## src/rtl/ws2812_spi_pkg.sv

```systemverilog
// ws2812_spi_pkg: opcodes, sequencer states, header and status word layout for the SPI command path.
package ws2812_spi_pkg;
    localparam logic [3:0] OP_WRITE  = 4'h1;
    localparam logic [3:0] OP_READ   = 4'h2;
    localparam logic [3:0] OP_SHOW   = 4'h3;
    localparam logic [3:0] OP_STATUS = 4'h4;

    typedef enum logic [2:0] {
        S_IDLE,
        S_WR_DATA,
        S_RD_FETCH,
        S_RD_LOAD,
        S_RD_DATA,
        S_DISCARD
    } state_t;

    localparam int HDR_OP_HI   = 23;
    localparam int HDR_OP_LO   = 20;
    localparam int HDR_ADDR_HI = 19;
    localparam int HDR_ADDR_LO = 8;
    localparam int HDR_CNT_HI  = 7;
    localparam int HDR_CNT_LO  = 0;

    localparam logic [3:0] STAT_TAG = 4'hA;
    localparam int ST_TAG_HI  = 23;
    localparam int ST_TAG_LO  = 20;
    localparam int ST_OVF     = 19;
    localparam int ST_ADDR    = 18;
    localparam int ST_OP      = 17;
    localparam int ST_BUSY    = 16;
    localparam int ST_SHOW    = 15;
    localparam int ST_LEDS_HI = 11;

    function automatic logic [23:0] status_word(input logic ovf, input logic addr_e, input logic op_e,
                                                input logic busy, input logic show, input logic [11:0] leds);
        logic [23:0] w;
        w = '0;
        w[ST_TAG_HI:ST_TAG_LO] = STAT_TAG;
        w[ST_OVF] = ovf;
        w[ST_ADDR] = addr_e;
        w[ST_OP] = op_e;
        w[ST_BUSY] = busy;
        w[ST_SHOW] = show;
        w[ST_LEDS_HI:0] = leds;
        return w;
    endfunction
endpackage

```

## src/rtl/spi_cmd_ctrl_if.sv

```systemverilog
// spi_cmd_ctrl_if: SPI word, pixel RAM and frame driver signals around the command sequencer.
interface spi_cmd_ctrl_if;
    logic        mosi_rx;
    logic [23:0] mosi_data;
    logic        miso_tx;
    logic [23:0] miso_data;
    logic        pix_we;
    logic        pix_re;
    logic [11:0] pix_addr;
    logic [23:0] pix_wdata;
    logic [23:0] pix_rdata;
    logic        drv_busy;
    logic        refresh_start;

    modport master (
        input  mosi_rx, mosi_data, pix_rdata, drv_busy,
        output miso_tx, miso_data, pix_we, pix_re, pix_addr, pix_wdata, refresh_start
    );

    modport slave (
        output mosi_rx, mosi_data, pix_rdata, drv_busy,
        input  miso_tx, miso_data, pix_we, pix_re, pix_addr, pix_wdata, refresh_start
    );
endinterface

```

## src/rtl/spi_cmd_ctrl.sv

```systemverilog
// spi_cmd_ctrl: decodes SPI command words into pixel RAM accesses, status replies and refresh requests.
module spi_cmd_ctrl
    import ws2812_spi_pkg::*;
#(
    parameter int NUM_LEDS = 256,
    parameter int MIN_GAP  = 4
) (
    input logic            clk_sb,
    input logic            rst,
    spi_cmd_ctrl_if.master bus
);
    localparam int GW = $clog2(MIN_GAP + 1);
    localparam logic [GW-1:0] GAP  = GW'(MIN_GAP);
    localparam logic [12:0]   LEDS = 13'(NUM_LEDS);
    localparam logic [11:0]   LAST = 12'(NUM_LEDS - 1);

    state_t        state, state_n;
    logic [11:0]   cur, cur_n, cur_inc;
    logic [7:0]    rem, rem_n;
    logic [GW-1:0] since_rx;
    logic          err_ovf, err_addr, err_op, show_pending;
    logic [3:0]    op;
    logic [11:0]   addr;
    logic [7:0]    cnt;
    logic          ovf, acc, hdr, rw, bad_addr, last;
    logic          pix_we_n, pix_re_n, miso_tx_n, stat, show_set, fire, op_err, addr_err;
    logic [11:0]   pix_addr_n;
    logic [23:0]   pix_wdata_n, miso_data_n;

    assign op       = bus.mosi_data[HDR_OP_HI:HDR_OP_LO];
    assign addr     = bus.mosi_data[HDR_ADDR_HI:HDR_ADDR_LO];
    assign cnt      = bus.mosi_data[HDR_CNT_HI:HDR_CNT_LO];
    // A word arriving too soon or while a read is still in flight is dropped.
    assign ovf      = bus.mosi_rx && (since_rx < GAP || state == S_RD_FETCH || state == S_RD_LOAD);
    assign acc      = bus.mosi_rx && !ovf;
    assign hdr      = acc && state == S_IDLE;
    assign rw       = op == OP_WRITE || op == OP_READ;
    assign bad_addr = {1'b0, addr} >= LEDS;
    assign last     = rem == 8'd1;
    assign cur_inc  = cur == LAST ? 12'd0 : cur + 12'd1;

    always_ff @(posedge clk_sb or posedge rst)
        if (rst) state <= S_IDLE;
        else     state <= state_n;

    always_comb begin
        state_n = state;
        cur_n = cur;
        rem_n = rem;
        case (state)
            S_IDLE: if (hdr && rw && cnt != 8'd0) begin
                state_n = bad_addr ? S_DISCARD : op == OP_WRITE ? S_WR_DATA : S_RD_FETCH;
                cur_n = addr;
                rem_n = cnt;
            end
            S_WR_DATA: if (acc) begin
                cur_n = cur_inc;
                rem_n = rem - 8'd1;
                state_n = last ? S_IDLE : S_WR_DATA;
            end
            S_RD_FETCH: state_n = S_RD_LOAD;
            S_RD_LOAD:  state_n = S_RD_DATA;
            S_RD_DATA: if (acc) begin
                cur_n = last ? cur : cur_inc;
                rem_n = rem - 8'd1;
                state_n = last ? S_IDLE : S_RD_FETCH;
            end
            S_DISCARD: if (acc) begin
                rem_n = rem - 8'd1;
                state_n = last ? S_IDLE : S_DISCARD;
            end
            default: state_n = S_IDLE;
        endcase
    end

    always_comb begin
        pix_we_n    = state == S_WR_DATA && acc;
        pix_re_n    = state_n == S_RD_FETCH;
        pix_addr_n  = pix_we_n ? cur : pix_re_n ? cur_n : bus.pix_addr;
        pix_wdata_n = pix_we_n ? bus.mosi_data : bus.pix_wdata;
        stat        = hdr && op == OP_STATUS;
        miso_tx_n   = stat || state == S_RD_LOAD;
        miso_data_n = stat ? status_word(err_ovf, err_addr, err_op, bus.drv_busy, show_pending, LEDS[11:0])
                    : state == S_RD_LOAD ? bus.pix_rdata : bus.miso_data;
        show_set    = hdr && op == OP_SHOW;
        fire        = show_pending && !bus.drv_busy && !bus.refresh_start;
        op_err      = hdr && !(op inside {OP_WRITE, OP_READ, OP_SHOW, OP_STATUS});
        addr_err    = hdr && rw && bad_addr;
    end

    always_ff @(posedge clk_sb or posedge rst)
        if (rst) begin
            cur               <= '0;
            rem               <= '0;
            since_rx          <= GAP;
            err_ovf           <= 1'b0;
            err_addr          <= 1'b0;
            err_op            <= 1'b0;
            show_pending      <= 1'b0;
            bus.pix_we        <= 1'b0;
            bus.pix_re        <= 1'b0;
            bus.pix_addr      <= '0;
            bus.pix_wdata     <= '0;
            bus.miso_tx       <= 1'b0;
            bus.miso_data     <= '0;
            bus.refresh_start <= 1'b0;
        end else begin
            cur               <= cur_n;
            rem               <= rem_n;
            since_rx          <= bus.mosi_rx ? GW'(1) : since_rx == GAP ? GAP : since_rx + 1'b1;
            err_ovf           <= (err_ovf && !stat) || ovf;
            err_addr          <= (err_addr && !stat) || addr_err;
            err_op            <= (err_op && !stat) || op_err;
            // A SHOW landing on the cycle a frame starts is kept as a fresh request.
            show_pending      <= (show_pending && !fire) || show_set;
            bus.pix_we        <= pix_we_n;
            bus.pix_re        <= pix_re_n;
            bus.pix_addr      <= pix_addr_n;
            bus.pix_wdata     <= pix_wdata_n;
            bus.miso_tx       <= miso_tx_n;
            bus.miso_data     <= miso_data_n;
            bus.refresh_start <= fire;
        end
endmodule

```

## src/flat_wrapper.sv

```systemverilog
// flat-port wrapper written by rule: the top's interface ports become plain ports
module spi_cmd_ctrl_flat import ws2812_spi_pkg::*;
#(
    parameter int NUM_LEDS = 256,
    parameter int MIN_GAP  = 4
)
  (clk_sb, rst, bus_mosi_rx, bus_mosi_data, bus_pix_rdata, bus_drv_busy, bus_miso_tx, bus_miso_data, bus_pix_we, bus_pix_re, bus_pix_addr, bus_pix_wdata, bus_refresh_start);
  spi_cmd_ctrl_if bus_i ();
  input logic clk_sb;
  input logic rst;
  input wire logic [$bits(bus_i.mosi_rx)-1:0] bus_mosi_rx;
  input wire logic [$bits(bus_i.mosi_data)-1:0] bus_mosi_data;
  input wire logic [$bits(bus_i.pix_rdata)-1:0] bus_pix_rdata;
  input wire logic [$bits(bus_i.drv_busy)-1:0] bus_drv_busy;
  output wire logic [$bits(bus_i.miso_tx)-1:0] bus_miso_tx;
  output wire logic [$bits(bus_i.miso_data)-1:0] bus_miso_data;
  output wire logic [$bits(bus_i.pix_we)-1:0] bus_pix_we;
  output wire logic [$bits(bus_i.pix_re)-1:0] bus_pix_re;
  output wire logic [$bits(bus_i.pix_addr)-1:0] bus_pix_addr;
  output wire logic [$bits(bus_i.pix_wdata)-1:0] bus_pix_wdata;
  output wire logic [$bits(bus_i.refresh_start)-1:0] bus_refresh_start;
  assign bus_i.mosi_rx = bus_mosi_rx;
  assign bus_i.mosi_data = bus_mosi_data;
  assign bus_i.pix_rdata = bus_pix_rdata;
  assign bus_i.drv_busy = bus_drv_busy;
  assign bus_miso_tx = bus_i.miso_tx;
  assign bus_miso_data = bus_i.miso_data;
  assign bus_pix_we = bus_i.pix_we;
  assign bus_pix_re = bus_i.pix_re;
  assign bus_pix_addr = bus_i.pix_addr;
  assign bus_pix_wdata = bus_i.pix_wdata;
  assign bus_refresh_start = bus_i.refresh_start;
  spi_cmd_ctrl #(.NUM_LEDS(NUM_LEDS), .MIN_GAP(MIN_GAP)) u_core (.clk_sb(clk_sb), .rst(rst), .bus(bus_i));
endmodule
```

## config.mk

```make
export PLATFORM = ihp-sg13g2
export DESIGN_NAME = spi_cmd_ctrl_flat
export DESIGN_NICKNAME = d
export VERILOG_FILES = /design/src/rtl/ws2812_spi_pkg.sv /design/src/rtl/spi_cmd_ctrl_if.sv /design/src/rtl/spi_cmd_ctrl.sv /design/src/flat_wrapper.sv
export SDC_FILE = /design/constraint.sdc
export NUM_CORES = 1
export LEC_CHECK = 0
export ABC_AREA = 1
export BUFFER_PORTS_ARGS = -buffer_cell sg13g2_buf_1
export CORE_MARGIN = 20
export CORE_UTILIZATION = 48
export CTS_CLUSTER_SIZE = 6
export DETAILED_ROUTE_END_ITERATION = 16
export GPL_TIMING_DRIVEN = 0
export PLACE_DENSITY = 0.75
export SYNTH_ARGS = -nofsm -noshare
export SYNTH_HDL_FRONTEND = slang
export SYNTH_SLANG_ARGS = --single-unit
```

## constraint.sdc

```tcl
create_clock -name clk_sb -period 2.6 [get_ports clk_sb]
set_clock_uncertainty 0.2 [all_clocks]
set_input_delay 0.65 -clock clk_sb [delete_from_list [all_inputs] [get_ports clk_sb]]
set_output_delay 0.65 -clock clk_sb [all_outputs]
set_load 0.01 [all_outputs]
```

-- After elaboration in Yosys (flattened, before gate mapping)
Index checks and enable logic that the tools add are counted.
- word-level logic and storage cells: 98
- bits of input ports: 52
- output and inout bits: 64
- bits in registers: 94
- multiplexer cells: 25
- reductions and logical operators: 38
- order comparisons: 2
- $add $sub $neg: 3
- equal/unequal tests: 15
- operators by type and width (cell ; count):
    12-bit two-way mux ; 7
    24-bit two-way mux ; 2
    12-bit one-hot mux with 3 select lines ; 1
    3-bit two-way mux ; 8
    3-bit one-hot mux with 6 select lines ; 1
    1-bit logical AND ; 16
    8-bit two-way mux ; 2
    8-bit one-hot mux with 2 select lines ; 1
    12-bit by 1-bit adder with 12-bit output (second input constant) ; 1
    12-bit by 8-bit equality test with 1-bit output (second input constant) ; 1
    12-bit by 9-bit >= comparator with 1-bit output (second input constant) ; 1
    3-bit by 2-bit equality test with 1-bit output (second input constant) ; 3
    3-bit equality test (second input constant) ; 3
    4-bit by 2-bit equality test with 1-bit output (second input constant) ; 2
    8-bit by 1-bit equality test with 1-bit output (second input constant) ; 1
    1-bit logical OR ; 8
    8-bit nonzero test ; 1
    8-bit by 1-bit subtractor with 8-bit output (second input constant) ; 1
    1-bit zero test ; 6
    2-bit nonzero test ; 3
    4-bit by 1-bit equality test with 1-bit output (second input constant) ; 1
    4-bit by 3-bit equality test with 1-bit output (second input constant) ; 1
    2-bit two-way mux ; 2
    4-bit nonzero test ; 1
    other kinds (9) ; 9

-- Logic depth before layout (Yosys ltp)
- depth after elaboration: 14
- mapped depth: 14
- depth with buffers taken out: 14

-- Worst setup path before layout
OpenSTA, ideal clock, no wires.
- path type: in2reg
- from: input bus_mosi_data[23]
- to: register u_core.rem[7]
- slack: 0.774 ns
- stages: 10
- library setup time: 0.127 ns
- arrival: 1.500 ns
- cell sequence: nor2_1 o21ai_1 a21oi_1 nand2_2 nor2b_2 inv_4 o21ai_1 buf_4 nand3_1 o21ai_1
- cells in the longest elaborated chain, start to end: 6
- elaborated cells between the ends (all ways): 7
- classes of those cells: 3 x eq/ne; 4 x reduce/logical
- ends and longest elaborated chain (item ; line ; text):
    start: declaration ; flat_wrapper.sv:12 ; input wire logic [$bits(bus_i.mosi_data)-1:0] bus_mosi_data;
    4-bit by 1-bit equality test with 1-bit output or 4-bit by 2-bit equality test with 1-bit output (tied branches) ; spi_cmd_ctrl.sv:37 ; assign rw = op == OP_WRITE || op == OP_READ;
    1-bit logical OR * ; spi_cmd_ctrl.sv:37 ;
    1-bit logical AND * (2 in a row) ; spi_cmd_ctrl.sv:51 ; S_IDLE: if (hdr && rw && cnt != 8'd0) begin
    2-bit inequality test (no source line) * ; n/a ;
    3-bit AND reduction (no source line) * ; n/a ;
    end signal: assignment ; spi_cmd_ctrl.sv:109 ; rem <= rem_n;
    end: declaration ; spi_cmd_ctrl.sv:19 ; logic [7:0] rem, rem_n;
Mark *: on every way between the ends. The rest lies on a longest branch, timed or not.
A chain may end at the register's enable or synchronous reset.

-- Final worst setup path
- from: input bus_mosi_data[22]
- to: register u_core.rem[3]
Same word-level chain as after synthesis.

==> qor.csv <==
metric;value;unit
cts_buffer_depth;2;
cts-root-buf;buf_4;
avgRoutedWirePerCell;26.4;um
timing.fmax;471;MHz
ioPinCount;116;
clock_sinks;94;
crit_slowest_cell;buf_4;
vias;3791;
holdPathEnd;u_core.bus.refresh_start$_DFF_PP0_;
power_density;524;nW/um^2
wl_metal3;7970;um
path_clk_slew;0.03;ns
numPortBuffers;115;
path_max_fanout;8;
grt_pass1_wl;26500;um
required;2.61;ns
crit_family;buffers and inverters;
max_cap_viol_count;0;
placed_area;8890;um^2
wl_metal4;415;um
final_nets;694;
layout_min_cycle_time;2.12;ns
grt_overflow;0;
dieArea;28100;um^2
rows;33;
nWellTaps;0;
antenna_found_initial;0;
status;finished, violations left;
syn_nets;527;
relSlewSlack;85.5;%
dp_hpwl;13600;um
p_leak;453;nW
cts-resized-gates;0;
cts_setup_buffers;0;
final_cell_area;9300;um^2
ys_types;27;
num_antenna_cells;0;
violations;max-fanout violations;
routabilityCongestion;0.570;
yosys_warnings;1;
netlist_top_cells_area;dfrbpq_1 (59%), nand2_1 (8.9%), o21ai_1 (7.0%);
layout-drive-gt1-share;6.07;%
critPathMaxStageDelay;0.17;ns
arrival;2.13;ns
path_class;in -> reg;
wl_metal2;8550;um
first_global_vias;3957;
dp_cells;623;
cts_hold_buf;0;
grt_start_max_net_pins;17;
yosys.area.top_type;dfrbpq_1;
core_area;15900;um^2
drtPass1Iterations;4;
holdCritPathClass;reg -> reg;
end_kind;flop;
setup_violations;0;
die_h;168;um
start_util;49.3;%
synthFlopType;dfrbpq_1;
hold_path_startpoint;u_core.bus.refresh_start$_DFF_PP0_;
synth.ff_latch_count;94;
r2r_end;u_core.bus.pix_addr[2]$_DFFE_PP0P_;
fin_cells;642;
numCtsBuffers;17;
vias_per_cell;5.90;
grt_setup_unrepaired;no;
grtUsageTotal;8.37;%
htree_levels;4;
r2r_cells;14;
path_cells;buf_1, nor2_1, o21ai_1, a21oi_1, nand2_2, nor2b_2, inv_4, buf_1, o21ai_1, buf_4, buf_1, a21oi_1, a21oi_1;
ys_seq_area_share;58.9;%
cp_num_buf_inv;5;
cp-startpoint;bus_mosi_data[22];
insertion_delay;0.34;ns
drt_iter0_markers;176;
fin_crit_sh;81.6;%
synth_most_common_cell;nand2_1;
rrSetupSlack;0.48;ns
r2r-start;u_core.state[1]$_DFF_PP0_;
syn_inst;475;
avgSynthCellArea;16.5;um^2
irDropWorstVdd;8.53;mV
tritoncts;done;
drv_slew;0;
drcViolationCount;0;
start_kind;primary input;
hold_viol;0;
die_w;168;um
finalSetupTns;0;ns
drt_wl_total;16900;um
synth_commonest_cells;nand2_1 (96), dfrbpq_1 (94), inv_1 (67), o21ai_1 (60), nor2_1 (28);
worst_pin_slew;0.364;ns
drv_fanout;1;
synth_top_area_share;58.9;%
synth_area;7820;um^2
final_core_util;58.6;%
hold_path_depth;1;
syn_to_final_growth;18.9;%
ant_nets;0;
[worst max-delay path by stage]
stage / slack, ns / endpoint / cells past startpoint
4_1_cts: 0.48 / u_core.bus.pix_addr[2]$_DFFE_PP0P_ / 14
3_3_place_gp: 0.34 / u_core.rem[2]$_DFFE_PP0P_ / 2
2_1_floorplan: 0.72 / u_core.bus.miso_data[0]$_DFFE_PP0P_ / 1
5_1_grt: 0.29 / u_core.bus.pix_addr[2]$_DFFE_PP0P_ / 14
6_report: 0.48 / u_core.rem[3]$_DFFE_PP0P_ / 13
3_5_place_dp: 0.14 / u_core.rem[3]$_DFFE_PP0P_ / 13
[state kept, by name, summed over array words and instances, names as in the netlist]
name	cells
u_core.err_addr	1
u_core.bus.miso_tx	1
u_core.state	3
u_core.err_op	1
u_core.bus.pix_addr	12
u_core.rem	8
u_core.show_pending	1
u_core.bus.pix_we	1
u_core.cur	12
u_core.bus.pix_wdata	24
u_core.bus.miso_data	24
u_core.err_ovf	1
u_core.since_rx	3
u_core.bus.refresh_start	1
u_core.bus.pix_re	1
[report_power, final]
group	internal, mW	total (mW)	switching [mW]
sequential	2.77	2.99	0.222
clock	0.467	0.815	0.348
combinational	0.431	1.06	0.631
total	3.67	4.87	1.20
[metrics by stage]
stage | setup slack (ns) | hold slack, ns | total power, mW
2_1_floorplan | 0.721 | 0.0673 | 3.60
5_1_grt | 0.287 | 0.0933 | 5.12
6_report | 0.479 | 0.0815 | 4.87
3_3_place_gp | 0.338 | 0.0549 | 4.01
4_1_cts | 0.477 | 0.0787 | 4.90
3_5_place_dp | 0.144 | 0.0683 | 4.08
[cell families after synthesis]
logic type             Yosys count  share of synthesized area [%]
AO/OA/AOI/OAI                  101                           12.2
XOR/XNOR                         1                          0.186
buffers and inverters           85                           6.71
flip-flops                      94                           58.9
multiplexers                    13                           3.02
AND/OR/NAND/NOR                181                           18.9
[layout by cell type, fill, tap and decap left out, drive strengths merged, types with 15 or more instances in the layout]
| cell | n |
|---|---|
| buf | 180 |
| a21oi | 20 |
| o21ai | 60 |
| nand2 | 100 |
| nor3 | 17 |
| nor2 | 30 |
| nand3 | 15 |
| dfrbpq | 94 |
| a22oi | 20 |
| inv | 72 |
[layer usage]
layer   global-route usage [%]  share of wire, %
Metal2                    20.7                50
Metal3                    13.6                47
Metal4                       0               2.5
Metal5                       0                 0
[area by class of cell]
cell class	instances	area, um^2
Timing Repair Buffer	148	1070
Multi-Input combinational cell	296	2690
Buffer	15	134
Clock inverter	2	10.9
Inverter	70	392
Fill cell	877	6570
Clock buffer	17	392
Sequential cell	94	4600
No activity file was read; power rests on OpenSTA's default activity.
